This design was run with modified .lib files in place of the original ASAP7 PDK's. Gate delays, capacitances and power were changed (see the excerpt below), so these are not the results of the original ASAP7. The PDK's .lef, .gds and wire RC files are unchanged.

==> src/rtl/serial2tcp_pkg.sv <==
// Shared types and constants for the serial2tcp stream loopback block.
package serial2tcp_pkg;

  typedef enum logic [1:0] {
    MODE_LOOPBACK = 2'd0,
    MODE_INVERT   = 2'd1,
    MODE_DRAIN    = 2'd2,
    MODE_GEN      = 2'd3
  } mode_e;

  localparam int unsigned STALL_LIMIT = 255;
  localparam int unsigned STALL_W     = 8;

  // True for the modes in which the source stream is pushed into the FIFO.
  function automatic logic is_stream_mode(input mode_e m);
    return (m == MODE_LOOPBACK) || (m == MODE_INVERT);
  endfunction

endpackage

==> src/rtl/serial2tcp_sync_fifo.sv <==
// Show-ahead synchronous FIFO: the head entry is always visible on pop_data.
module serial2tcp_sync_fifo #(
  parameter int DATA_W  = 8,
  parameter int DEPTH   = 16,
  parameter int LEVEL_W = $clog2(DEPTH) + 1
) (
  input  logic              clk,
  input  logic              rst_n,
  input  logic              push,
  input  logic [DATA_W-1:0] push_data,
  input  logic              pop,
  output logic [DATA_W-1:0] pop_data,
  output logic              full,
  output logic              empty,
  output logic [LEVEL_W-1:0] count
);
  import serial2tcp_pkg::*;

  localparam int PTR_W = $clog2(DEPTH);

  logic [DATA_W-1:0]  mem_r [DEPTH];
  logic [PTR_W-1:0]   wr_ptr_r;
  logic [PTR_W-1:0]   rd_ptr_r;
  logic [LEVEL_W-1:0] count_r;
  logic               do_push_s;
  logic               do_pop_s;

  assign full      = (count_r == LEVEL_W'(DEPTH));
  assign empty     = (count_r == {LEVEL_W{1'b0}});
  assign do_push_s = push && !full;
  assign do_pop_s  = pop && !empty;
  assign pop_data  = mem_r[rd_ptr_r];
  assign count     = count_r;

  // Storage array; written only, never reset.
  always_ff @(posedge clk) begin
    if (do_push_s) begin
      mem_r[wr_ptr_r] <= push_data;
    end
  end

  // Pointer and occupancy tracking; pointers wrap naturally at DEPTH.
  always_ff @(posedge clk or negedge rst_n) begin
    if (!rst_n) begin
      wr_ptr_r <= {PTR_W{1'b0}};
      rd_ptr_r <= {PTR_W{1'b0}};
      count_r  <= {LEVEL_W{1'b0}};
    end else begin
      if (do_push_s) wr_ptr_r <= wr_ptr_r + PTR_W'(1);
      if (do_pop_s)  rd_ptr_r <= rd_ptr_r + PTR_W'(1);
      case ({do_push_s, do_pop_s})
        2'b10:   count_r <= count_r + LEVEL_W'(1);
        2'b01:   count_r <= count_r - LEVEL_W'(1);
        default: count_r <= count_r;
      endcase
    end
  end

endmodule

==> src/rtl/serial2tcp_stream_loopback.sv <==
// Stream loopback with invert/drain/generate modes and stall detection.
// Define SERIAL2TCP_STREAM_LOOPBACK_STATS_EN to add rx_count/tx_count outputs.
module serial2tcp_stream_loopback #(
  parameter int DATA_W  = 8,
  parameter int DEPTH   = 16,
  parameter int LEVEL_W = $clog2(DEPTH) + 1
) (
  input  logic               sys_clk,
  input  logic               sys_rst_n,
  input  logic [1:0]         mode,
  input  logic               serial2tcp_source_valid,
  output logic               serial2tcp_source_ready,
  input  logic [DATA_W-1:0]  serial2tcp_source_data,
  output logic               serial2tcp_sink_valid,
  input  logic               serial2tcp_sink_ready,
  output logic [DATA_W-1:0]  serial2tcp_sink_data,
  output logic [LEVEL_W-1:0] level,
`ifdef SERIAL2TCP_STREAM_LOOPBACK_STATS_EN
  output logic [31:0]        rx_count,
  output logic [31:0]        tx_count,
`endif
  output logic               overflow
);
  import serial2tcp_pkg::*;

  mode_e              mode_s;
  logic               full_s;
  logic               empty_s;
  logic               ready_s;
  logic               push_s;
  logic [DATA_W-1:0]  push_data_s;
  logic               pop_s;
  logic               stall_s;
  logic [DATA_W-1:0]  gen_cnt_r;
  logic [STALL_W-1:0] stall_r;
  logic               overflow_r;

  assign mode_s = mode_e'(mode);

  // Write-side mode mux: selects ready policy and the word pushed this cycle.
  always_comb begin
    ready_s     = 1'b0;
    push_s      = 1'b0;
    push_data_s = {DATA_W{1'b0}};
    case (mode_s)
      MODE_LOOPBACK: begin
        ready_s     = !full_s;
        push_s      = serial2tcp_source_valid && !full_s;
        push_data_s = serial2tcp_source_data;
      end
      MODE_INVERT: begin
        ready_s     = !full_s;
        push_s      = serial2tcp_source_valid && !full_s;
        push_data_s = ~serial2tcp_source_data;
      end
      MODE_DRAIN: begin
        ready_s = 1'b1;
      end
      MODE_GEN: begin
        push_s      = !full_s;
        push_data_s = gen_cnt_r;
      end
      default: begin
        ready_s = 1'b0;
      end
    endcase
  end

  // Ready is forced low while reset is held, even though the FIFO reads empty.
  assign serial2tcp_source_ready = ready_s & sys_rst_n;
  assign pop_s   = serial2tcp_sink_ready && !empty_s;
  assign stall_s = serial2tcp_source_valid && !serial2tcp_source_ready && is_stream_mode(mode_s);

  serial2tcp_sync_fifo #(
    .DATA_W (DATA_W),
    .DEPTH  (DEPTH),
    .LEVEL_W(LEVEL_W)
  ) u_fifo (
    .clk      (sys_clk),
    .rst_n    (sys_rst_n),
    .push     (push_s),
    .push_data(push_data_s),
    .pop      (pop_s),
    .pop_data (serial2tcp_sink_data),
    .full     (full_s),
    .empty    (empty_s),
    .count    (level)
  );

  assign serial2tcp_sink_valid = !empty_s;
  assign overflow              = overflow_r;

  // Pattern counter, stall counter and sticky overflow flag.
  always_ff @(posedge sys_clk or negedge sys_rst_n) begin
    if (!sys_rst_n) begin
      gen_cnt_r  <= {DATA_W{1'b0}};
      stall_r    <= {STALL_W{1'b0}};
      overflow_r <= 1'b0;
    end else begin
      if (mode_s == MODE_GEN && !full_s) gen_cnt_r <= gen_cnt_r + DATA_W'(1);
      if (stall_s) begin
        if (stall_r != STALL_W'(STALL_LIMIT)) stall_r <= stall_r + STALL_W'(1);
        if (stall_r == STALL_W'(STALL_LIMIT - 1)) overflow_r <= 1'b1;
      end else begin
        stall_r <= {STALL_W{1'b0}};
      end
    end
  end

`ifdef SERIAL2TCP_STREAM_LOOPBACK_STATS_EN
  // Free-running transfer counters for both stream sides.
  always_ff @(posedge sys_clk or negedge sys_rst_n) begin
    if (!sys_rst_n) begin
      rx_count <= 32'd0;
      tx_count <= 32'd0;
    end else begin
      if (serial2tcp_source_valid && serial2tcp_source_ready) rx_count <= rx_count + 32'd1;
      if (pop_s) tx_count <= tx_count + 32'd1;
    end
  end
`endif

endmodule

==> config.mk <==
export PLATFORM = asap7
export DESIGN_NAME = serial2tcp_stream_loopback
export DESIGN_NICKNAME = d
export VERILOG_FILES = /design/src/rtl/serial2tcp_pkg.sv /design/src/rtl/serial2tcp_sync_fifo.sv /design/src/rtl/serial2tcp_stream_loopback.sv
export SDC_FILE = /design/constraint.sdc
export NUM_CORES = 1
export LEC_CHECK = 0
export ABC_AREA = 0
export CORE_MARGIN = 1
export CORE_UTILIZATION = 59
export CORNER = TC
export DETAILED_ROUTE_END_ITERATION = 10
export DONT_BUFFER_PORTS = 1
export GPL_TIMING_DRIVEN = 0
export HOLD_SLACK_MARGIN = 15.0
export PLACE_DENSITY = 0.77
export SYNTH_ARGS = -nofsm -noshare
export SYNTH_HDL_FRONTEND = slang
export SYNTH_HIERARCHICAL = 1
export SYNTH_MINIMUM_KEEP_SIZE = 0
export SYNTH_SLANG_ARGS = --single-unit
export TC_NLDM_LIB_FILES = /design/modified/asap7sc7p5t_AO_RVT_TT_nldm_211120.lib /design/modified/asap7sc7p5t_INVBUF_RVT_TT_nldm_220122.lib /design/modified/asap7sc7p5t_OA_RVT_TT_nldm_211120.lib /design/modified/asap7sc7p5t_SIMPLE_RVT_TT_nldm_211120.lib /design/modified/asap7sc7p5t_SEQ_RVT_TT_nldm_220123.lib
==> constraint.sdc <==
# times in ps, capacitances in fF
create_clock -name sys_clk -period 350 [get_ports sys_clk]
set_clock_uncertainty 15 [all_clocks]
set_input_delay 70 -clock sys_clk [delete_from_list [all_inputs] [get_ports sys_clk]]
set_output_delay 70 -clock sys_clk [all_outputs]
set_load 3 [all_outputs]
==> asap7_excerpts/config.mk <==
# From asap7/config.mk (excerpt)
# The design's config.mk overrides what is set with ?=.
export DONT_USE_CELLS          = *x1p*_ASAP7* *xp*_ASAP7*
export DONT_USE_CELLS          += SDF* ICG*
export MIN_ROUTING_LAYER       ?= M2
export MIN_CLK_ROUTING_LAYER   ?= M4
export MAX_ROUTING_LAYER       ?= M7
==> asap7_excerpts/tech.lef <==
# From asap7/lef/asap7_tech_1x_201209.lef (excerpt)
LAYER M1
  TYPE ROUTING ;
  DIRECTION VERTICAL ;
  PITCH 0.036 ;
  WIDTH 0.018 ;
END M1
LAYER M2
  TYPE ROUTING ;
  DIRECTION HORIZONTAL ;
  WIDTH 0.018 ;
  PITCH 0.045 0.036 ;
END M2
LAYER M3
  TYPE ROUTING ;
  DIRECTION VERTICAL ;
  PITCH 0.036 ;
  WIDTH 0.018 ;
END M3
LAYER M4
  TYPE ROUTING ;
  DIRECTION HORIZONTAL ;
  PITCH 0.048 ;
  WIDTH 0.024 ;
END M4
LAYER M5
  TYPE ROUTING ;
  DIRECTION VERTICAL ;
  PITCH 0.048 ;
  WIDTH 0.024 ;
END M5
LAYER M6
  TYPE ROUTING ;
  DIRECTION HORIZONTAL ;
  PITCH 0.064 ;
  WIDTH 0.032 ;
END M6
LAYER M7
  TYPE ROUTING ;
  DIRECTION VERTICAL ;
  PITCH 0.064 ;
  WIDTH 0.032 ;
  TYPE ROUTING ;
  DIRECTION VERTICAL ;
END M7
# From asap7/lef/asap7sc7p5t_28_R_1x_220121a.lef (excerpt)
SITE asap7sc7p5t
  CLASS CORE ;
  SIZE 0.054 BY 0.270 ;
END asap7sc7p5t
==> asap7_excerpts/setRC.tcl <==
# From asap7/setRC.tcl (excerpt)
# Resistance in kohm and capacitance in fF, per um of wire. Final timing uses extracted values instead.
set_layer_rc -layer M2 -resistance 4.62311E-02 -capacitance 1.84542E-01
set_layer_rc -layer M3 -resistance 3.63251E-02 -capacitance 1.53955E-01
set_layer_rc -layer M4 -resistance 2.03083E-02 -capacitance 1.89434E-01
set_layer_rc -layer M5 -resistance 1.93005E-02 -capacitance 1.71593E-01
set_layer_rc -layer M6 -resistance 1.18619E-02 -capacitance 1.76146E-01
set_layer_rc -layer M7 -resistance 1.25311E-02 -capacitance 1.47030E-01
set_wire_rc -signal -resistance 3.23151E-02 -capacitance 1.73323E-01
set_wire_rc -clock -resistance 5.13971E-02 -capacitance 1.44549E-01
==> asap7_excerpts/modified/cells.lib <==
/* modified .lib (not the original values) */
/* Excerpt of the modified library that the flow read. It holds, for a selection of cell families,
   the type with the most total area after synthesis (run 1). It also covers part of the worst setup
   path after synthesis (run 1). Some of that path's arcs have their delay table, with only the
   index points near the path's slews and loads. Where several tables fit an arc's edges, the
   slowest sets its delay; tables that set no delay on this path are left out. Further tables are
   examples, with their first few index points only. Units and nominal conditions, the same in each
   file, are given once. Everything else is left out. */
/* /design/modified/asap7sc7p5t_AO_RVT_TT_nldm_211120.lib (modified) */
library (asap7sc7p5t_AO_RVT_TT_nldm_211120) {
  delay_model : table_lookup;
  capacitive_load_unit (1,ff);
  leakage_power_unit : "1pW";
  time_unit : "1ps";
  voltage_unit : "1V";
  nom_voltage : 0.7;
  lu_table_template (delay_template_7x7_x1) {
    variable_1 : input_net_transition;
    variable_2 : total_output_net_capacitance;
  }
  power_lut_template (power_template_7x7_x1) {
    variable_1 : input_transition_time;
    variable_2 : total_output_net_capacitance;
  }
  cell (AO21x1_ASAP7_75t_R) {
    area : 0.08748;
    leakage_power () {
      value : 71.5865;
    }
    pin (Y) {
      direction : output;
      function : "(A1 * A2) + (B)";
      timing () {
        related_pin : "B";
        timing_sense : positive_unate;
        timing_type : combinational;
        when : "(!A1 * A2)";
        cell_rise (delay_template_7x7_x1) {
          index_1 ("5, 10, 20, 40");
          index_2 ("1.44, 2.88, 5.76, 11.52");
          values ( \
            "13.974, 18.8198, 28.3139, 47.1837", \
            "15.4424, 20.2998, 29.8027, 48.6826", \
            "17.914, 22.7813, 32.3048, 51.1966", \
            "21.3965, 26.3161, 35.8768, 54.7638" \
          );
        }
      }
      internal_power () {
        related_pin : "B";
        when : "(!A1 * !A2)";
        rise_power (power_template_7x7_x1) {
          index_1 ("5, 10, 20");
          index_2 ("0.72, 1.44, 2.88");
          values ( \
            "0.0697397, 0.0725369, 0.074827", \
            "0.0668693, 0.0695085, 0.0718828", \
            "0.0640568, 0.0662812, 0.0692774" \
          );
        }
      }
    }
    pin (A1) {
      direction : input;
      capacitance : 0.550465;
      rise_capacitance : 0.550465;
      fall_capacitance : 0.542004;
    }
    pin (A2) {
      direction : input;
      capacitance : 0.56432;
      rise_capacitance : 0.56432;
      fall_capacitance : 0.563914;
    }
    pin (B) {
      direction : input;
      capacitance : 0.56503;
      rise_capacitance : 0.558865;
      fall_capacitance : 0.56503;
    }
  }
}
/* /design/modified/asap7sc7p5t_INVBUF_RVT_TT_nldm_220122.lib (modified) */
library (asap7sc7p5t_INVBUF_RVT_TT_nldm_211120) {
  lu_table_template (delay_template_7x7_x1) {
    variable_1 : input_net_transition;
    variable_2 : total_output_net_capacitance;
  }
  cell (BUFx12f_ASAP7_75t_R) {
    area : 0.26244;
    pin (Y) {
      direction : output;
      function : "A";
      timing () {
        related_pin : "A";
        timing_sense : positive_unate;
        timing_type : combinational;
        cell_rise (delay_template_7x7_x1) {
          index_1 ("10, 20, 40");
          index_2 ("5.76, 11.52, 23.04");
          values ( \
            "16.2826, 18.7651, 23.0866", \
            "19.3862, 21.8569, 26.1814", \
            "24.0595, 26.5943, 31.0063" \
          );
        }
      }
    }
    pin (A) {
      direction : input;
      capacitance : 2.15545;
      rise_capacitance : 2.15545;
      fall_capacitance : 2.1541;
    }
  }
  cell (BUFx2_ASAP7_75t_R) {
    area : 0.0729;
    leakage_power () {
      value : 102.319;
    }
    pin (Y) {
      direction : output;
      function : "A";
    }
    pin (A) {
      direction : input;
      capacitance : 0.491537;
      rise_capacitance : 0.491537;
      fall_capacitance : 0.491492;
    }
  }
  cell (INVx1_ASAP7_75t_R) {
    area : 0.04374;
    leakage_power () {
      value : 56.7863;
    }
    pin (Y) {
      direction : output;
      function : "!A";
      timing () {
        related_pin : "A";
        timing_sense : negative_unate;
        timing_type : combinational;
        cell_rise (delay_template_7x7_x1) {
          index_1 ("5, 10");
          index_2 ("1.44, 2.88, 5.76");
          values ( \
            "5.31428, 8.41077, 14.5668", \
            "6.27259, 9.34897, 15.5185" \
          );
        }
      }
    }
    pin (A) {
      direction : input;
      capacitance : 0.60133;
      rise_capacitance : 0.60133;
      fall_capacitance : 0.601058;
    }
  }
}
/* /design/modified/asap7sc7p5t_OA_RVT_TT_nldm_211120.lib (modified) */
library (asap7sc7p5t_OA_RVT_TT_nldm_211120) {
  lu_table_template (delay_template_7x7_x1) {
    variable_1 : input_net_transition;
    variable_2 : total_output_net_capacitance;
  }
  cell (OA21x2_ASAP7_75t_R) {
    area : 0.10206;
    leakage_power () {
      value : 179.6;
    }
    pin (Y) {
      direction : output;
      function : "(A1 * B) + (A2 * B)";
      timing () {
        related_pin : "A1";
        timing_sense : positive_unate;
        timing_type : combinational;
        cell_rise (delay_template_7x7_x1) {
          index_1 ("5, 10");
          index_2 ("1.44, 2.88, 5.76");
          values ( \
            "18.7211, 21.9943, 27.6755", \
            "20.0709, 23.3419, 29.0161" \
          );
        }
      }
    }
    pin (A1) {
      direction : input;
      capacitance : 0.560231;
      rise_capacitance : 0.552616;
      fall_capacitance : 0.560231;
    }
    pin (A2) {
      direction : input;
      capacitance : 0.59074;
      rise_capacitance : 0.589763;
      fall_capacitance : 0.59074;
    }
    pin (B) {
      direction : input;
      capacitance : 0.578381;
      rise_capacitance : 0.578381;
      fall_capacitance : 0.570762;
    }
  }
}
/* /design/modified/asap7sc7p5t_SIMPLE_RVT_TT_nldm_211120.lib (modified) */
library (asap7sc7p5t_SIMPLE_RVT_TT_nldm_211120) {
  lu_table_template (delay_template_7x7_x1) {
    variable_1 : input_net_transition;
    variable_2 : total_output_net_capacitance;
  }
  power_lut_template (power_template_7x7_x1) {
    variable_1 : input_transition_time;
    variable_2 : total_output_net_capacitance;
  }
  cell (AND2x2_ASAP7_75t_R) {
    area : 0.08748;
    leakage_power () {
      value : 137.803;
    }
    pin (Y) {
      direction : output;
      function : "(A * B)";
      timing () {
        related_pin : "B";
        timing_sense : positive_unate;
        timing_type : combinational;
        cell_rise (delay_template_7x7_x1) {
          index_1 ("5, 10");
          index_2 ("1.44, 2.88");
          values ( \
            "11.2447, 13.3398", \
            "12.2044, 14.2955" \
          );
        }
      }
    }
    pin (A) {
      direction : input;
      capacitance : 0.512326;
      rise_capacitance : 0.512326;
      fall_capacitance : 0.498309;
    }
    pin (B) {
      direction : input;
      capacitance : 0.557901;
      rise_capacitance : 0.557586;
      fall_capacitance : 0.557901;
    }
  }
  cell (FAx1_ASAP7_75t_R) {
    area : 0.20412;
    leakage_power () {
      value : 137.923;
    }
    pin (CON) {
      direction : output;
      function : "(!A * !B) + (!A * !CI) + (!B * !CI)";
      timing () {
        related_pin : "CI";
        timing_sense : negative_unate;
        timing_type : combinational;
        when : "(!A * B)";
        cell_rise (delay_template_7x7_x1) {
          index_1 ("10, 20");
          index_2 ("1.44, 2.88");
          values ( \
            "19.4082, 27.9811", \
            "21.7371, 30.2983" \
          );
        }
      }
    }
    pin (SN) {
      direction : output;
      function : "(A * B * !CI) + (A * !B * CI) + (!A * B * CI) + (!A * !B * !CI)";
    }
    pin (A) {
      direction : input;
      capacitance : 1.95485;
      rise_capacitance : 1.95092;
      fall_capacitance : 1.95485;
    }
    pin (B) {
      direction : input;
      capacitance : 2.13648;
      rise_capacitance : 2.13557;
      fall_capacitance : 2.13648;
    }
    pin (CI) {
      direction : input;
      capacitance : 1.59907;
      rise_capacitance : 1.59676;
      fall_capacitance : 1.59907;
    }
  }
  cell (NAND2x1_ASAP7_75t_R) {
    area : 0.08748;
    leakage_power () {
      value : 93.0602;
    }
    pin (Y) {
      direction : output;
      function : "(!A) + (!B)";
      timing () {
        related_pin : "A";
        timing_sense : negative_unate;
        timing_type : combinational;
        cell_rise (delay_template_7x7_x1) {
          index_1 ("5, 10, 20");
          index_2 ("0.72, 1.44");
          values ( \
            "6.22626, 8.00478", \
            "7.2555, 9.0924", \
            "9.45042, 11.2527" \
          );
        }
      }
      internal_power () {
        related_pin : "B";
        rise_power (power_template_7x7_x1) {
          index_1 ("5, 10");
          index_2 ("0.72, 1.44");
          values ( \
            "0.168689, 0.175399", \
            "0.162052, 0.16731" \
          );
        }
      }
    }
    pin (A) {
      direction : input;
      capacitance : 0.901067;
      rise_capacitance : 0.901067;
      fall_capacitance : 0.868114;
    }
    pin (B) {
      direction : input;
      capacitance : 0.901201;
      rise_capacitance : 0.899847;
      fall_capacitance : 0.901201;
    }
  }
  cell (NOR2x1_ASAP7_75t_R) {
    area : 0.08748;
    leakage_power () {
      value : 74.6771;
    }
    pin (Y) {
      direction : output;
      function : "(!A * !B)";
      timing () {
        related_pin : "A";
        timing_sense : negative_unate;
        timing_type : combinational;
        cell_rise (delay_template_7x7_x1) {
          index_1 ("5, 10");
          index_2 ("0.72, 1.44, 2.88");
          values ( \
            "5.41275, 7.04902, 10.2725", \
            "6.28966, 7.93885, 11.1791" \
          );
        }
      }
    }
    pin (A) {
      direction : input;
      capacitance : 0.971319;
      rise_capacitance : 0.934831;
      fall_capacitance : 0.971319;
    }
    pin (B) {
      direction : input;
      capacitance : 0.986665;
      rise_capacitance : 0.986665;
      fall_capacitance : 0.984269;
    }
  }
  cell (OR4x1_ASAP7_75t_R) {
    area : 0.10206;
    leakage_power () {
      value : 57.7375;
    }
    pin (Y) {
      direction : output;
      function : "(A) + (B) + (C) + (D)";
      timing () {
        related_pin : "C";
        timing_sense : positive_unate;
        timing_type : combinational;
        cell_fall (delay_template_7x7_x1) {
          index_1 ("5, 10");
          index_2 ("0.72, 1.44");
          values ( \
            "21.9436, 24.4226", \
            "22.5835, 25.0666" \
          );
        }
      }
    }
    pin (A) {
      direction : input;
      capacitance : 0.560404;
      rise_capacitance : 0.560404;
      fall_capacitance : 0.556948;
    }
    pin (B) {
      direction : input;
      capacitance : 0.518744;
      rise_capacitance : 0.50861;
      fall_capacitance : 0.518744;
    }
    pin (C) {
      direction : input;
      capacitance : 0.51491;
      rise_capacitance : 0.504807;
      fall_capacitance : 0.51491;
    }
    pin (D) {
      direction : input;
      capacitance : 0.533198;
      rise_capacitance : 0.521504;
      fall_capacitance : 0.533198;
    }
  }
  cell (TIEHIx1_ASAP7_75t_R) {
    area : 0.04374;
    leakage_power () {
      value : 0.561173;
    }
    pin (H) {
      direction : output;
      function : "1";
    }
  }
  cell (XNOR2x2_ASAP7_75t_R) {
    area : 0.16038;
    leakage_power () {
      value : 137.191;
    }
    pin (Y) {
      direction : output;
      function : "(A * B) + (!A * !B)";
      timing () {
        related_pin : "B";
        timing_sense : negative_unate;
        timing_type : combinational;
        when : "!A";
        cell_rise (delay_template_7x7_x1) {
          index_1 ("5, 10, 20");
          index_2 ("1.44, 2.88");
          values ( \
            "16.0745, 17.9569", \
            "16.9503, 18.8201", \
            "18.6517, 20.5356" \
          );
        }
      }
    }
    pin (A) {
      direction : input;
      capacitance : 1.20609;
      rise_capacitance : 1.20081;
      fall_capacitance : 1.20609;
    }
    pin (B) {
      direction : input;
      capacitance : 1.16603;
      rise_capacitance : 1.16603;
      fall_capacitance : 1.03635;
    }
  }
}
/* /design/modified/asap7sc7p5t_SEQ_RVT_TT_nldm_220123.lib (modified) */
library (asap7sc7p5t_SEQ_RVT_TT_nldm_220123) {
  lu_table_template (delay_template_7x7) {
    variable_1 : input_net_transition;
    variable_2 : total_output_net_capacitance;
  }
  power_lut_template (passive_power_template_7x1) {
    variable_1 : input_transition_time;
  }
  cell (DFFASRHQNx1_ASAP7_75t_R) {
    area : 0.37908;
    pin (QN) {
      direction : output;
      function : "IQN";
      timing () {
        related_pin : "CLK";
        timing_sense : non_unate;
        timing_type : rising_edge;
        cell_rise (delay_template_7x7) {
          index_1 ("5, 10");
          index_2 ("2.88, 5.76");
          values ( \
            "49.4012, 60.1226", \
            "50.7151, 61.4372" \
          );
        }
      }
    }
    pin (CLK) {
      direction : input;
      capacitance : 0.513818;
      rise_capacitance : 0.513818;
      fall_capacitance : 0.511817;
    }
    pin (D) {
      direction : input;
      capacitance : 0.623464;
      rise_capacitance : 0.623464;
      fall_capacitance : 0.620218;
    }
    pin (RESETN) {
      direction : input;
      capacitance : 0.821167;
      rise_capacitance : 0.821167;
      fall_capacitance : 0.81843;
    }
    pin (SETN) {
      direction : input;
      capacitance : 1.19819;
      rise_capacitance : 1.19574;
      fall_capacitance : 1.19819;
    }
    ff (IQN,IQNN) {
      clear : "!SETN";
      clocked_on : "CLK";
      next_state : "!D";
      preset : "!RESETN";
    }
  }
  cell (DFFHQNx1_ASAP7_75t_R) {
    area : 0.2916;
    leakage_power () {
      value : 165.411;
    }
    pin (QN) {
      direction : output;
      function : "IQN";
    }
    pin (CLK) {
      direction : input;
      capacitance : 0.526957;
      rise_capacitance : 0.526658;
      fall_capacitance : 0.526957;
      internal_power () {
        when : "(!D * !QN)";
        fall_power (passive_power_template_7x1) {
          index_1 ("5, 10");
          values ( \
            "0.344302, 0.342243" \
          );
        }
      }
    }
    pin (D) {
      direction : input;
      capacitance : 0.620292;
      rise_capacitance : 0.620292;
      fall_capacitance : 0.616834;
    }
    ff (IQN,IQNN) {
      clocked_on : "CLK";
      next_state : "!D";
    }
  }
}
# results with the modified .lib
After elaboration in Yosys (flattened, before gate mapping)
Memory sizes are Yosys's and may differ from the RTL's.
Index checks and enable logic that the tools add are counted.
Storage, ports and cells
  RAM bits: 128
  register bits after elaboration: 30
  word-level logic and storage cells: 48
  output and inout bits: 16
  input bits: 14
  memories: 1
Memory list
  u_fifo.mem_r: depth 16, width 8, rd ports 1, clocked after memory_dff 0, wr ports 1, line serial2tcp_sync_fifo.sv:21  | logic [DATA_W-1:0] mem_r [DEPTH];
Cells by class
  eq/ne operators: 9
  muxes and demuxes: 8
  reductions and logical operators: 16
  $add $sub $neg: 6
  bitwise gates (word level): 2
Operators with widths (number)
  $pmux 8 s3: 1
  $add 8x1->8 const B: 2
  $mux 8: 2
  $pmux 5 s2: 1
  $add 4x1->4 const B: 2
  $eq 8x8->1 const B: 1
  $ne 8x8->1 const B: 1
  $not 8->8: 1
  $logic_and 1x1->1: 7
  $eq 2x2->1 const B: 3
  $add 5x1->5 const B: 1
  $eq 5x5->1 const B: 1
  $logic_not 5->1: 1
  $sub 5x1->5 const B: 1
  $eq 2x1->1 const B: 2
  $pmux 1 s2: 2
  $logic_not 1->1: 3
  $logic_not 2->1: 1
  $mux 1: 2
  $ne 2x1->1 const B: 1
  $reduce_and 2->1: 1
  $reduce_bool 2->1: 1
  $reduce_or 2->1: 1
  $and 1x1->1: 1
  $logic_or 1x1->1: 1

Longest topological paths before layout
Gate-level depths: netlist (run 1).
  word-level depth: 8
  gate-level depth with buffers: 16
  gate-level depth less buffers: 15

Cells and area by module
The synthesis (run 1) kept the hierarchy.
By module, submodules not included
  serial2tcp_sync_fifo: times used 1, seq. area each 42.253 sq um, cells an instance 757, area each 99.960 sq um
  serial2tcp_stream_loopback: times used 1, seq. area each 6.444 sq um, cells an instance 117, area each 16.228 sq um

Least setup slack after synthesis (run 1)
OpenSTA, ideal clock, no wires.
  path type: register to register
  from: register u_fifo.count_r[3] (netlist: u_fifo/count[3])
  to: register u_fifo.count_r[3] (netlist: u_fifo/count[3])
  stages on the path, launching flop included: 17
  path buffers: 1
  data required time: 321.1 ps
  arrival time: 299.9 ps
  path slack: 21.3 ps
  period minus slack after synthesis: 328.7 ps
  library setup time: 13.9 ps
  path through: DFFASRHQNx1 > AND4x2 > BUFx12f > AND2x2 > INVx1 > AND2x2 > INVx1 > AO21x1 > AO21x1 > INVx1 > FAx1 > INVx1 > FAx1 > INVx1 > AND4x2 > OR4x1 > XNOR2x2
On the way
  elaborated cells between the ends (all ways): 15
  classes of those cells: add/sub (2); eq/ne (3); mux (2); reduce/logical (8)
RTL lines
  start: declaration: line serial2tcp_sync_fifo.sv:24  | logic [LEVEL_W-1:0] count_r;
  start signal: assignment: line serial2tcp_sync_fifo.sv:47  | count_r <= {LEVEL_W{1'b0}};
  start signal: assignment: line serial2tcp_sync_fifo.sv:52  | 2'b10: count_r <= count_r + LEVEL_W'(1);
  start signal: assignment: line serial2tcp_sync_fifo.sv:53  | 2'b01: count_r <= count_r - LEVEL_W'(1);
  $logic_not 5->1 *: line serial2tcp_sync_fifo.sv:29  | assign empty = (count_r == {LEVEL_W{1'b0}});
  net empty_s: line serial2tcp_stream_loopback.sv:28  | logic empty_s;
  $logic_not 1->1 *
  net serial2tcp_sink_valid: line serial2tcp_stream_loopback.sv:14  | output logic serial2tcp_sink_valid,
  $logic_and 1x1->1 *: line serial2tcp_stream_loopback.sv:71  | assign pop_s = serial2tcp_sink_ready && !empty_s;
  net pop_s: line serial2tcp_stream_loopback.sv:32  | logic pop_s;
  $logic_and 1x1->1 *: line serial2tcp_sync_fifo.sv:31  | assign do_pop_s = pop && !empty;
  $eq 2x1->1 / $eq 2x2->1 (equally long branches): line serial2tcp_sync_fifo.sv:51  | case ({do_push_s, do_pop_s})
  $pmux 5 s2 / $reduce_bool 2->1 (equally long branches)
The timed path passes the listed nets; every way through them passes the cells marked *.
A chain may end at the register's enable or synchronous reset.

Final worst setup path (run 1)
  from: register u_fifo.rd_ptr_r[0]
  to: output serial2tcp_sink_data[0]
On the way
  longest elaborated chain between the ends: 1
Ends and longest elaborated chain
  start: declaration: line serial2tcp_sync_fifo.sv:23  | logic [PTR_W-1:0] rd_ptr_r;
  start signal: assignment: line serial2tcp_sync_fifo.sv:46  | rd_ptr_r <= {PTR_W{1'b0}};
  start signal: assignment: line serial2tcp_sync_fifo.sv:50  | if (do_pop_s) rd_ptr_r <= rd_ptr_r + PTR_W'(1);
  $mem_v2 16x8
  end: declaration: line serial2tcp_stream_loopback.sv:16  | output logic [DATA_W-1:0] serial2tcp_sink_data,
Every way passes these cells.

Use of the excerpt's cells after synthesis (run 1)
Instances and area
  DFFHQNx1: number 128, area of all instances 37.325 sq um
  NAND2x1: number 172, area of all instances 15.047 sq um
  DFFASRHQNx1: number 30, area of all instances 11.372 sq um
  AO21x1: number 80, area of all instances 6.998 sq um
  NOR2x1: number 72, area of all instances 6.299 sq um
  OA21x2: number 58, area of all instances 5.919 sq um
  BUFx2: number 40, area of all instances 2.916 sq um
  INVx1: number 63, area of all instances 2.756 sq um
  AND2x2: number 20, area of all instances 1.750 sq um
  XNOR2x2: number 9, area of all instances 1.443 sq um
  OR4x1: number 14, area of all instances 1.429 sq um
  BUFx12f: number 3, area of all instances 0.787 sq um
  FAx1: number 2, area of all instances 0.408 sq um
  TIEHIx1: number 2, area of all instances 0.087 sq um
  other types (22): number 181, area of all instances 21.651 sq um
  all cells: number 874, area of all instances 116.188 sq um

Worst setup path after synthesis (run 1), arc by arc
OpenSTA, ideal clock, no wires.
Start of the path
  path type: register to register
  launch clock arrival: 0.0 ps
Arcs
  DFFASRHQNx1: timing arc CLK -> QN, transitions rise -> rise, slew at the input 0.0 ps, fanout 5, load capacitance 3.50 fF, cell delay 50.4 ps
  AND4x2: timing arc D -> Y, transitions rise -> rise, slew at the input 33.8 ps, fanout 1, load capacitance 2.16 fF, cell delay 24.7 ps
  BUFx12f: timing arc A -> Y, transitions rise -> rise, slew at the input 11.7 ps, fanout 10, load capacitance 6.66 fF, cell delay 17.2 ps
  AND2x2: timing arc B -> Y, transitions rise -> rise, slew at the input 9.7 ps, fanout 2, load capacitance 1.03 fF, cell delay 11.6 ps
  INVx1: timing arc A -> Y, transitions rise -> fall, slew at the input 6.2 ps, fanout 2, load capacitance 3.50 fF, cell delay 8.4 ps
  AND2x2: timing arc A -> Y, transitions fall -> fall, slew at the input 13.6 ps, fanout 5, load capacitance 2.88 fF, cell delay 15.2 ps
  INVx1: timing arc A -> Y, transitions fall -> rise, slew at the input 8.5 ps, fanout 3, load capacitance 2.32 fF, cell delay 7.9 ps
  AO21x1: timing arc B -> Y, transitions rise -> rise, slew at the input 12.3 ps, fanout 4, load capacitance 3.20 fF, cell delay 21.9 ps
  AO21x1: timing arc B -> Y, transitions rise -> rise, slew at the input 26.7 ps, fanout 2, load capacitance 1.73 fF, cell delay 20.1 ps
  INVx1: timing arc A -> Y, transitions rise -> fall, slew at the input 16.2 ps, fanout 2, load capacitance 3.74 fF, cell delay 10.7 ps
  FAx1: timing arc CI -> CON, transitions fall -> rise, slew at the input 15.0 ps, fanout 3, load capacitance 1.71 fF, cell delay 22.2 ps
  INVx1: timing arc A -> Y, transitions rise -> fall, slew at the input 37.9 ps, fanout 1, load capacitance 1.60 fF, cell delay 9.8 ps
  FAx1: timing arc CI -> CON, transitions fall -> rise, slew at the input 10.7 ps, fanout 4, load capacitance 2.27 fF, cell delay 24.5 ps
  INVx1: timing arc A -> Y, transitions rise -> fall, slew at the input 44.4 ps, fanout 1, load capacitance 0.57 fF, cell delay 6.9 ps
  AND4x2: timing arc C -> Y, transitions fall -> fall, slew at the input 7.5 ps, fanout 1, load capacitance 0.51 fF, cell delay 9.8 ps
  OR4x1: timing arc C -> Y, transitions fall -> fall, slew at the input 3.9 ps, fanout 1, load capacitance 1.04 fF, cell delay 22.9 ps
  XNOR2x2: timing arc B -> Y, transitions fall -> rise, slew at the input 9.9 ps, fanout 1, load capacitance 0.62 fF, cell delay 15.9 ps
At the end point
  arrival time: 299.9 ps
  data required time: 321.1 ps
  path slack: 21.3 ps

# results with the modified .lib
==> results of run 1 <==
==> sequential cells by signal, indices dropped and copies added, names as in the netlist <==
name             flops
stall_r              8
u_fifo/rd_ptr_r      4
u_fifo/wr_ptr_r      4
gen_cnt_r            8
u_fifo/mem_r       128
u_fifo/count         5
overflow             1
==> layer usage <==
layer / wire (um) / part of all wire, % / vias up
M1: - / - / 3007
M2: 837 / 35 / 4307
M3: 1260 / 53 / 488
M4: 224 / 9.4 / 53
M5: 52 / 2.2 / 2
M6: 0 / 0 / 2
M7: 1 / 0.042 / -
==> cell families (layout without fill, tap and decap cells) <==
family                     after synthesis  count (layout)  synth area share, %
xor gates and xnor gates                15              15                 2.07
buffers and inverters                  135             176                 8.72
adders and majority gates                2               2                0.351
DFF                                    158             158                 41.9
other                                    2              30               0.0753
and+or+nand+nor                        332             332                 25.9
AOI/OAI and AO/OA                      230             230                 21.0
==> power groups by stage <==
stage	sequential (uW)	combinational, uW	clock, uW
after floorplan	786	1050	0
after global placement	807	1180	0
after detailed placement	811	1200	0
after CTS	802	1260	549
after global routing	818	1350	565
final	803	1300	548
==> cells in the mapped netlist (all sizes together), types with 5 or more instances <==
master,number
AOI21,10
AO21,80
OAI21,20
OR5,5
NOR2,72
OR4,15
BUF,70
XNOR2,9
OA21,58
AND2,20
NAND2,172
XOR2,6
DFFHQN,128
AO33,15
INV,65
DFFASRHQN,30
OR3,15
AND3,15
OA211,41
AND4,11
==> cell type report <==
class / instances / area (sq um)
plain buffers: 69 / 8.44
clock buffers: 24 / 4.83
clock inverters: 8 / 0.889
fillers: 984 / 64.1
inverters: 65 / 2.95
multi-input cells: 579 / 57.5
flip-flops and latches: 158 / 48.7
well taps: 102 / 2.97
tie cells: 30 / 1.31
repair buffers: 10 / 0.860
==> placed cells by master (no fill, tap or decap), types with 6 or more instances in the layout <==
master and instances:
DFFASRHQNx1 30, AND4x1 8, BUFx12f 7, OAI21x1 20, BUFx2 28, DFFHQNx1 128, INVx1 63, BUFx10 16
AND2x2 20, OA211x2 41, OR4x1 14, AND3x1 12, TIEHIx1 30, AO21x2 6, NOR2x1 72, OR3x1 15
NAND2x1 170, AOI21x1 10, OA21x2 58, BUFx3 12, AO21x1 74, BUFx6f 24, BUFx4f 10, XOR2x2 6
AO33x2 15, XNOR2x2 9
==> how the worst max path moves through the flow <==
stage | from | to | cells past startpoint
floorplan | u_fifo/count[3] | u_fifo/count[3] | 16
global placement | u_fifo/count[3] | u_fifo/count[3] | 16
detailed placement | u_fifo/count[3] | u_fifo/count[3] | 16
CTS | u_fifo/rd_ptr_r[0] | serial2tcp_sink_data[2] | 7
global route | u_fifo/rd_ptr_r[0] | serial2tcp_sink_data[3] | 6
finish | u_fifo/rd_ptr_r[0] | serial2tcp_sink_data[0] | 6
==> stage by stage <==
stage               hold slack [ps]  std cells  worst slack (ps)  TNS (ps)  power (uW)
floorplan                      23.7        902              21.3         0        1840
global placement               24.9       1004              4.51         0        1990
detailed placement             25.2       1004             -2.36     -2.36        2010
CTS                            18.6       1044             -3.41     -22.7        2610
global route                   16.8       1045             -11.2     -73.3        2740
finish                         19.4       1045             -1.05     -2.01        2650
==> what timing repair did <==
action / in CTS / in global routing
endpoints found under the hold margin: 31 / 0
resized for setup: 38 / 18
gates cloned: 1 / 0
pin swaps: 0 / 2
endpoints found under the setup margin: 9 / 9
setup buffers: 5 / 1
hold buffers: 3 / 0
==> run_summary.xml, run 1 <==
<?xml version="1.0" encoding="UTF-8"?>
<metrics>
  <group name="worst_setup_path">
    <metric name="path_cells" unit="">BUFx6f, BUFx4f, NAND2x1, AO33x2, OA21x2, AO21x2</metric>
    <metric name="critical_path.n_buffers_inverters" unit="">2</metric>
    <metric name="worst-setup-path-type" unit="">reg2out</metric>
    <metric name="r2r_slack" unit="ps">12</metric>
    <metric name="rr_startpoint" unit="">u_fifo/count[2]</metric>
    <metric name="critPathLaunchType" unit="">flop</metric>
    <metric name="regToRegEndpoint" unit="">u_fifo/count[3]</metric>
    <metric name="largest_delay_share_family_worst_path" unit="">compound AO/OA/AOI/OAI gates</metric>
    <metric name="arrival" unit="ps">266</metric>
    <metric name="worstPathRequired" unit="ps">265</metric>
    <metric name="worst_r2r_path_depth" unit="">16</metric>
    <metric name="critical_path.slowest_cell" unit="">DFFASRHQNx1</metric>
    <metric name="worst_setup_path_end_kind" unit="">output port</metric>
    <metric name="timing.critical_path.fanout_max" unit="">10</metric>
    <metric name="timing.critical_path.slowest_cell_delay" unit="ps">44</metric>
  </group>
  <group name="grt">
    <metric name="globalRouteTotalUtil" unit="%">11.3</metric>
    <metric name="use_m4" unit="%">2.68</metric>
    <metric name="overflow" unit="">0</metric>
    <metric name="grt_m2_usage" unit="%">25.2</metric>
    <metric name="grt_first_pass_wirelength" unit="um">3720</metric>
    <metric name="grt_busiest_layer" unit="">M2</metric>
    <metric name="grt_max_degree" unit="">31</metric>
    <metric name="gr-usage-m3" unit="%">24.3</metric>
    <metric name="number_of_global_route_vias_before_repair" unit="">7287</metric>
  </group>
  <group name="sta">
    <metric name="final.period_utilization" unit="%">100</metric>
    <metric name="drv_slew" unit="">0</metric>
    <metric name="max_freq" unit="GHz">2.85</metric>
    <metric name="final_critical_path_setup_slack" unit="ps">-1.05</metric>
    <metric name="tightestPinTransition" unit="ps">144</metric>
    <metric name="maxSlewHeadroom" unit="%">55.1</metric>
    <metric name="rsz0062_at_grt" unit="">yes</metric>
    <metric name="post-route-min-period" unit="ps">351</metric>
    <metric name="report.final.hold_viol_count" unit="">0</metric>
    <metric name="final_setup_violations" unit="">2</metric>
  </group>
  <group name="routing">
    <metric name="route.detailed.wl_per_inst" unit="um">2.27</metric>
    <metric name="drt-vias-per-instance" unit="">7.52</metric>
    <metric name="postRouteAntennaNets" unit="">0</metric>
    <metric name="routed_wirelength" unit="um">2370</metric>
    <metric name="first_iter_violations" unit="">274</metric>
    <metric name="firstDrtPassIters" unit="">4</metric>
    <metric name="routed-via-count" unit="">7859</metric>
    <metric name="drc" unit="">0</metric>
  </group>
  <group name="die">
    <metric name="number_of_i_o_pins" unit="">30</metric>
    <metric name="fp-row-count" unit="">51</metric>
    <metric name="core" unit="sq um">193</metric>
    <metric name="die_w" unit="um">16.0</metric>
    <metric name="area_of_the_die" unit="sq um">257</metric>
    <metric name="initial_utilization" unit="%">60.3</metric>
    <metric name="die_height" unit="um">16.0</metric>
  </group>
  <group name="placed_design">
    <metric name="dpl-instance-area" unit="sq um">120</metric>
    <metric name="port-buffer-count" unit="">0</metric>
    <metric name="gpl.final_weighted_congestion" unit="">0.618</metric>
    <metric name="post-dp-hpwl" unit="um">1760</metric>
  </group>
  <group name="power_and_ir_drop">
    <metric name="internal_power_component" unit="uW">1540</metric>
    <metric name="power.combinational.fraction" unit="%">49.0</metric>
    <metric name="vdd_drop_max" unit="uV">6440</metric>
    <metric name="pwr_density_cell" unit="mW/mm^2">20600</metric>
    <metric name="share_clk_of_total_power" unit="%">20.7</metric>
    <metric name="netSwitchingPower" unit="uW">1110</metric>
    <metric name="p_leak" unit="uW">0.0853</metric>
    <metric name="p_sw_share" unit="%">41.8</metric>
    <metric name="power.share.sequential" unit="%">30.3</metric>
  </group>
  <group name="outcome">
    <metric name="status" unit="">finished, violations left</metric>
    <metric name="failed_checks" unit="">setup timing</metric>
  </group>
  <group name="finish">
    <metric name="fin_util" unit="%">66.7</metric>
    <metric name="antennaDiodeCount" unit="">0</metric>
    <metric name="layout.cell_area.non_filler" unit="sq um">128</metric>
    <metric name="areaGrowthSynthToFinish" unit="%">10.6</metric>
    <metric name="drive_gt1_share" unit="%">30.4</metric>
    <metric name="finalNetCount" unit="">946</metric>
  </group>
  <group name="yosys">
    <metric name="avgSynthCellArea" unit="sq um">0.133</metric>
    <metric name="yosysSeqAreaShare" unit="%">41.9</metric>
    <metric name="synth_top_flop_cell" unit="">DFFHQNx1</metric>
    <metric name="yosys_top_cell_by_area" unit="">DFFHQNx1</metric>
    <metric name="synthDominantCellAreaShare" unit="%">32.1</metric>
    <metric name="synth-seq-cells" unit="">158</metric>
    <metric name="synth_async_sr_flop_share" unit="%">19.0</metric>
    <metric name="synth_cell_types" unit="">36</metric>
    <metric name="synthCells" unit="">874</metric>
    <metric name="synth_area_leaders" unit="">DFFHQNx1, NAND2x1, DFFASRHQNx1, AO21x1, NOR2x1</metric>
    <metric name="ys_warn_count" unit="">33</metric>
    <metric name="post_synth_instance_area" unit="sq um">116</metric>
  </group>
  <group name="flow_run">
    <metric name="drv.max_cap_violation_count" unit="">0</metric>
  </group>
  <group name="clocking">
    <metric name="worst_setup_hold_path_clk_slew" unit="ps">16</metric>
    <metric name="clkSinkCount" unit="">158</metric>
    <metric name="clock_tree.htree_level_count" unit="">4</metric>
    <metric name="cts_root_buf" unit="">BUFx4</metric>
    <metric name="cts_tree" unit="">built</metric>
    <metric name="clk_latency" unit="ps">79</metric>
    <metric name="clk_path_buf_depth" unit="">2</metric>
    <metric name="numCtsBuffers" unit="">17</metric>
  </group>
  <group name="min_path">
    <metric name="hold_path_class" unit="">in2async</metric>
  </group>
</metrics>
(Power assumes the default switching activity.)
==> run 2, diff against run 1 <==
- CORE_ASPECT_RATIO: default -> 1.4
- CORE_UTILIZATION: 59 -> 57
- PLACE_DENSITY: 0.77 -> 0.78
- clock period: 350 -> 290 ps (I/O delays scaled with it)
# results with the modified .lib
==> run_summary.xml, run 2 (synthesis results as in run 1) <==
<?xml version="1.0" encoding="UTF-8"?>
<metrics>
  <group name="finish">
    <metric name="largest_register_ffs" unit="">128</metric>
    <metric name="finalNetCount" unit="">967</metric>
    <metric name="multiInputGateArea" unit="sq um">57.6</metric>
    <metric name="largest_register" unit="">u_fifo/mem_r</metric>
    <metric name="ff_latch_area" unit="sq um">48.7</metric>
    <metric name="fin_util" unit="%">65.5</metric>
    <metric name="final_cell_mix" unit="">NAND2x1, DFFHQNx1, AO21x1, NOR2x1, INVx1</metric>
    <metric name="layout_commonest_cell" unit="">NAND2x1</metric>
    <metric name="antennaDiodeCount" unit="">0</metric>
    <metric name="drive_gt1_share" unit="%">32.1</metric>
    <metric name="n_fill_cell" unit="">1099</metric>
    <metric name="areaGrowthSynthToFinish" unit="%">13.2</metric>
    <metric name="reg.largest.list" unit="">u_fifo/mem_r x128, gen_cnt_r x8, stall_r x8</metric>
  </group>
  <group name="routing">
    <metric name="routed-via-count" unit="">7842</metric>
    <metric name="drt-vias-per-instance" unit="">7.21</metric>
    <metric name="drc" unit="">0</metric>
    <metric name="route.detailed.wl_per_inst" unit="um">2.23</metric>
    <metric name="first_iter_violations" unit="">135</metric>
    <metric name="routed_wirelength" unit="um">2430</metric>
    <metric name="postRouteAntennaNets" unit="">0</metric>
    <metric name="firstDrtPassIters" unit="">4</metric>
  </group>
  <group name="grt">
    <metric name="globalRouteTotalUtil" unit="%">11.4</metric>
    <metric name="overflow" unit="">0</metric>
    <metric name="grt_first_pass_wirelength" unit="um">3770</metric>
    <metric name="number_of_global_route_vias_before_repair" unit="">7340</metric>
    <metric name="grt_max_degree" unit="">31</metric>
  </group>
  <group name="placed_design">
    <metric name="detailedPlace.worstSlack" unit="ps">-43.9</metric>
    <metric name="port-buffer-count" unit="">0</metric>
    <metric name="post-dp-hpwl" unit="um">1750</metric>
    <metric name="gpl.final_weighted_congestion" unit="">0.598</metric>
  </group>
  <group name="die">
    <metric name="initial_utilization" unit="%">57.9</metric>
    <metric name="core" unit="sq um">201</metric>
    <metric name="number_of_i_o_pins" unit="">30</metric>
    <metric name="fp-row-count" unit="">62</metric>
    <metric name="die_w" unit="um">14.1</metric>
    <metric name="area_of_the_die" unit="sq um">266</metric>
    <metric name="die_height" unit="um">18.9</metric>
  </group>
  <group name="worst_setup_path">
    <metric name="worst_setup_path_end_kind" unit="">output port</metric>
    <metric name="critPathLaunchType" unit="">flop</metric>
    <metric name="worst_r2r_path_depth" unit="">15</metric>
    <metric name="arrival" unit="ps">271</metric>
    <metric name="worstPathRequired" unit="ps">217</metric>
    <metric name="worst-setup-path-type" unit="">reg2out</metric>
    <metric name="timing.critical_path.fanout_max" unit="">10</metric>
  </group>
  <group name="sta">
    <metric name="final_setup_violations" unit="">9</metric>
    <metric name="rsz0062_at_grt" unit="">yes</metric>
    <metric name="post-route-min-period" unit="ps">344</metric>
    <metric name="tightestPinTransition" unit="ps">153</metric>
    <metric name="final.period_utilization" unit="%">119</metric>
    <metric name="hold_ws" unit="ps">17.8</metric>
    <metric name="max_freq" unit="GHz">2.91</metric>
    <metric name="report.final.hold_viol_count" unit="">0</metric>
    <metric name="maxSlewHeadroom" unit="%">52.0</metric>
    <metric name="drv_slew" unit="">0</metric>
    <metric name="final_critical_path_setup_slack" unit="ps">-54.0</metric>
  </group>
  <group name="outcome">
    <metric name="status" unit="">finished, violations left</metric>
    <metric name="failed_checks" unit="">setup timing</metric>
  </group>
  <group name="flow_run">
    <metric name="drv.max_cap_violation_count" unit="">0</metric>
  </group>
  <group name="clocking">
    <metric name="clk_latency" unit="ps">82</metric>
    <metric name="clock_tree.htree_level_count" unit="">4</metric>
    <metric name="cts_root_buf" unit="">BUFx4</metric>
    <metric name="clk_path_buf_depth" unit="">2</metric>
    <metric name="clkSinkCount" unit="">158</metric>
    <metric name="cts_tree" unit="">built</metric>
    <metric name="numCtsBuffers" unit="">17</metric>
    <metric name="worst_setup_hold_path_clk_slew" unit="ps">17</metric>
  </group>
  <group name="min_path">
    <metric name="hold_path_class" unit="">in2async</metric>
  </group>
  <group name="power_and_ir_drop">
    <metric name="p_leak" unit="uW">0.0873</metric>
    <metric name="power.total" unit="uW">3250</metric>
    <metric name="vdd_drop_max" unit="uV">8310</metric>
    <metric name="pwr_density_cell" unit="mW/mm^2">24700</metric>
  </group>
</metrics>
-- run 2: cell count changes in the layout (fill, tap and decap cells not counted), sizes merged --
cell and delta:
INV -1, CKINVDC +1, BUF +21
-- run 2: worst paths after layout --
check,slack [ps],start,end
setup / recovery,-54,u_fifo/rd_ptr_r[1],serial2tcp_sink_data[3]
max in group asynchronous,200,sys_rst_n,gen_cnt_r[7]
hold / removal,18,sys_rst_n,u_fifo/rd_ptr_r[2]
setup reg to reg,-6,u_fifo/count[0],u_fifo/count[3]
min in group sys_clk,20,mode[0],gen_cnt_r[0]
hold reg to reg,26,u_fifo/mem_r[14][2],u_fifo/mem_r[14][2]
-- run 2: per-layer routing --
layer | GRT usage, % | vias up | wire (um)
M1 | - | 3050 | -
M2 | 23.3 | 4353 | 846
M3 | 25.7 | 382 | 1330
M4 | 3.20 | 57 | 190
M5 | 2.88 | 0 | 54
M6 | 0 | 0 | 0
M7 | 0 | - | 0
-- run 2: report_power, final --
| part | switching (uW) | total (uW) | internal, uW |
|---|---|---|---|
| logic | 823 | 1590 | 767 |
| registers | 255 | 973 | 718 |
| clock network | 278 | 685 | 407 |
| total | 1360 | 3250 | 1890 |
-- run 2: worst max-delay path: stages (launching register included) --
cell and delay [ps]:
DFFASRHQNx1 44, BUFx4f 25, INVx1 9, AND2x2 20, AO33x2 38, OR3x1 23, AO21x2 26
-- run 2: layout make-up --
| cell class | count | area share, % |
|---|---|---|
| multi-input combinational | 579 | 43.8 |
| sequential | 158 | 37.0 |
| buffer | 64 | 5.99 |
| clock buffer | 24 | 3.77 |
| tap | 124 | 2.75 |
| timing repair buffer | 36 | 2.36 |
| inverter | 65 | 2.31 |
| tie | 30 | 0.998 |
| clock inverter | 8 | 0.943 |
-- run 2: repair_timing --
action	4_1_cts	5_1_grt
setup buffers	15	3
endpoints found under the hold margin	76	9
hold buffers	13	2
pin swaps	9	17
setup endpoints to repair	141	36
cloned	2	1
gates resized for setup	45	12
-- run 2: stage by stage --
stage | area, sq um | instances | setup TNS, ps
after floorplan | 118 | 902 | -91.5
after global placement | 121 | 1026 | -2969
after detailed placement | 121 | 1026 | -3188
after CTS | 131 | 1085 | -435
after global routing | 131 | 1088 | -513
final | 131 | 1088 | -428
==> run 3, diff against run 2 <==
- CELL_PAD_IN_SITES_DETAIL_PLACEMENT: default -> 0
- CELL_PAD_IN_SITES_GLOBAL_PLACEMENT: default -> 1
- CORE_UTILIZATION: 57 -> 55
- CTS_CLUSTER_SIZE: default -> 28
- PLACE_DENSITY: 0.78 -> default
- PLACE_DENSITY_LB_ADDON: default -> 0.1
- clock period: 290 -> 430 ps (I/O delays scaled with it)
# results with the modified .lib
==> run_summary.xml, run 3 (synthesis results as in run 1) <==
<?xml version="1.0" encoding="UTF-8"?>
<metrics>
  <group name="grt">
    <metric name="number_of_global_route_vias_before_repair" unit="">7195</metric>
    <metric name="grt_first_pass_wirelength" unit="um">3730</metric>
    <metric name="grt_max_degree" unit="">31</metric>
    <metric name="overflow" unit="">0</metric>
    <metric name="globalRouteTotalUtil" unit="%">10.9</metric>
  </group>
  <group name="placed_design">
    <metric name="port-buffer-count" unit="">0</metric>
    <metric name="post-dp-hpwl" unit="um">1810</metric>
    <metric name="detailedPlace.worstSlack" unit="ps">73.0</metric>
    <metric name="gpl.final_weighted_congestion" unit="">0.590</metric>
  </group>
  <group name="routing">
    <metric name="firstDrtPassIters" unit="">4</metric>
    <metric name="first_iter_violations" unit="">157</metric>
    <metric name="postRouteAntennaNets" unit="">0</metric>
    <metric name="route.detailed.wl_per_inst" unit="um">2.27</metric>
    <metric name="routed_wirelength" unit="um">2400</metric>
    <metric name="drc" unit="">0</metric>
    <metric name="drt-vias-per-instance" unit="">7.25</metric>
    <metric name="routed-via-count" unit="">7682</metric>
  </group>
  <group name="worst_setup_path">
    <metric name="worst_setup_path_end_kind" unit="">output port</metric>
    <metric name="arrival" unit="ps">305</metric>
    <metric name="worst-setup-path-type" unit="">reg2out</metric>
    <metric name="timing.critical_path.fanout_max" unit="">10</metric>
    <metric name="r2r_slack" unit="ps">71</metric>
    <metric name="worstPathRequired" unit="ps">329</metric>
    <metric name="critPathLaunchType" unit="">flop</metric>
  </group>
  <group name="finish">
    <metric name="n_fill_cell" unit="">1063</metric>
    <metric name="largest_register" unit="">u_fifo/mem_r</metric>
    <metric name="largest_register_ffs" unit="">128</metric>
    <metric name="drive_gt1_share" unit="%">28.6</metric>
    <metric name="layout_commonest_cell" unit="">NAND2x1</metric>
    <metric name="finalNetCount" unit="">938</metric>
    <metric name="reg.largest.list" unit="">u_fifo/mem_r x128, gen_cnt_r x8, stall_r x8</metric>
    <metric name="final_cell_mix" unit="">NAND2x1, DFFHQNx1, AO21x1, NOR2x1, INVx1</metric>
    <metric name="areaGrowthSynthToFinish" unit="%">9.26</metric>
    <metric name="antennaDiodeCount" unit="">0</metric>
  </group>
  <group name="sta">
    <metric name="finalSetupTns" unit="ps">0</metric>
    <metric name="final.period_utilization" unit="%">94.5</metric>
    <metric name="final_critical_path_setup_slack" unit="ps">23.6</metric>
    <metric name="post-route-min-period" unit="ps">406</metric>
    <metric name="max_freq" unit="GHz">2.46</metric>
    <metric name="report.final.hold_viol_count" unit="">0</metric>
    <metric name="final_setup_violations" unit="">0</metric>
    <metric name="maxSlewHeadroom" unit="%">52.2</metric>
    <metric name="tightestPinTransition" unit="ps">153</metric>
    <metric name="rsz0062_at_grt" unit="">no</metric>
    <metric name="drv_slew" unit="">0</metric>
  </group>
  <group name="die">
    <metric name="initial_utilization" unit="%">56.0</metric>
    <metric name="core" unit="sq um">208</metric>
    <metric name="area_of_the_die" unit="sq um">274</metric>
    <metric name="fp-row-count" unit="">63</metric>
    <metric name="die_height" unit="um">19.2</metric>
    <metric name="number_of_i_o_pins" unit="">30</metric>
    <metric name="die_w" unit="um">14.3</metric>
  </group>
  <group name="power_and_ir_drop">
    <metric name="vdd_drop_max" unit="uV">5610</metric>
    <metric name="p_leak" unit="uW">0.0818</metric>
    <metric name="pwr_density_cell" unit="mW/mm^2">16000</metric>
  </group>
  <group name="min_path">
    <metric name="hold_path_class" unit="">in2async</metric>
  </group>
  <group name="flow_run">
    <metric name="drv.max_cap_violation_count" unit="">0</metric>
  </group>
  <group name="clocking">
    <metric name="clock_tree.htree_level_count" unit="">4</metric>
    <metric name="clk_latency" unit="ps">81</metric>
    <metric name="clkSinkCount" unit="">158</metric>
    <metric name="cts_tree" unit="">built</metric>
    <metric name="worst_setup_hold_path_clk_slew" unit="ps">18</metric>
    <metric name="clk_path_buf_depth" unit="">2</metric>
    <metric name="numCtsBuffers" unit="">17</metric>
    <metric name="cts_root_buf" unit="">BUFx4</metric>
  </group>
  <group name="outcome">
    <metric name="status" unit="">completed</metric>
  </group>
</metrics>
==> run 3: path summary, 6_finish.rpt <==
| check | start | to | cells past startpoint |
|---|---|---|---|
| min | sys_rst_n | u_fifo/count[0] | 1 |
| max | u_fifo/rd_ptr_r[0] | serial2tcp_sink_data[2] | 7 |
| max reg2reg | u_fifo/count[3] | u_fifo/count[3] | 16 |
| max in group asynchronous | sys_rst_n | gen_cnt_r[7] | 1 |
| min reg2reg | u_fifo/mem_r[6][5] | u_fifo/mem_r[6][5] | 1 |
| min in group sys_clk | serial2tcp_sink_ready | u_fifo/count[4] | 4 |
==> run 3: layout make-up <==
class                           count  area [sq um]  area share [%]
Tie cell                           30          1.31            1.03
Clock inverter                     12          2.25            1.77
Multi-Input combinational cell    579          57.3            45.1
Sequential cell                   158          48.7            38.4
Buffer                             70          7.26            5.72
Clock buffer                       19          3.54            2.79
Inverter                           65          2.87            2.26
Tap cell                          126          3.67            2.89
Timing Repair Buffer                1        0.0729          0.0574
==> run 3: through the flow <==
stage	hold slack, ps	cell area [sq um]	power, uW	cells	utilization (%)
3_3_place_gp	24.8	121	1620	1028	58.3
4_1_cts	20.7	127	2030	1060	61.2
2_1_floorplan	23.7	117	1500	902	-
5_1_grt	17.8	127	2110	1060	61.2
3_5_place_dp	25.2	121	1640	1028	58.3
6_report	21.3	127	2040	1060	61.2
==> run 3: what timing repair did <==
action | in CTS | in global routing
setup buffers | 0 | 0
gates resized for setup | 0 | 0
hold buffers | 1 | 0
hold endpoints to repair | 30 | 0
==> run 3: worst max-delay path, stage by stage, from the launching register on <==
cell and delay, ps:
DFFASRHQNx1 41, BUFx2 32, INVx1 15, BUFx2 39, NAND2x1 9, AO33x2 34
OA21x2 22, AO21x1 27
==> run 3: report_power, final <==
group / internal [uW] / switching (uW) / leakage [uW]
Clock: 204 / 190 / 0.00555
Combinational: 447 / 531 / 0.0515
Sequential: 484 / 178 / 0.0248
Total: 1140 / 900 / 0.0818
==> run 3: metal layers <==
layer  up-vias  routed length (um)  track usage [%]  share of wire [%]
M3         366                1280             24.0                 53
M6           0                   0                0                  0
M2        4291                 888             22.9                 37
M4          35                 176             3.01                7.3
M7           -                   0                0                  0
M5           0                  55             2.65                2.3
M1        2990                   -                -                  -
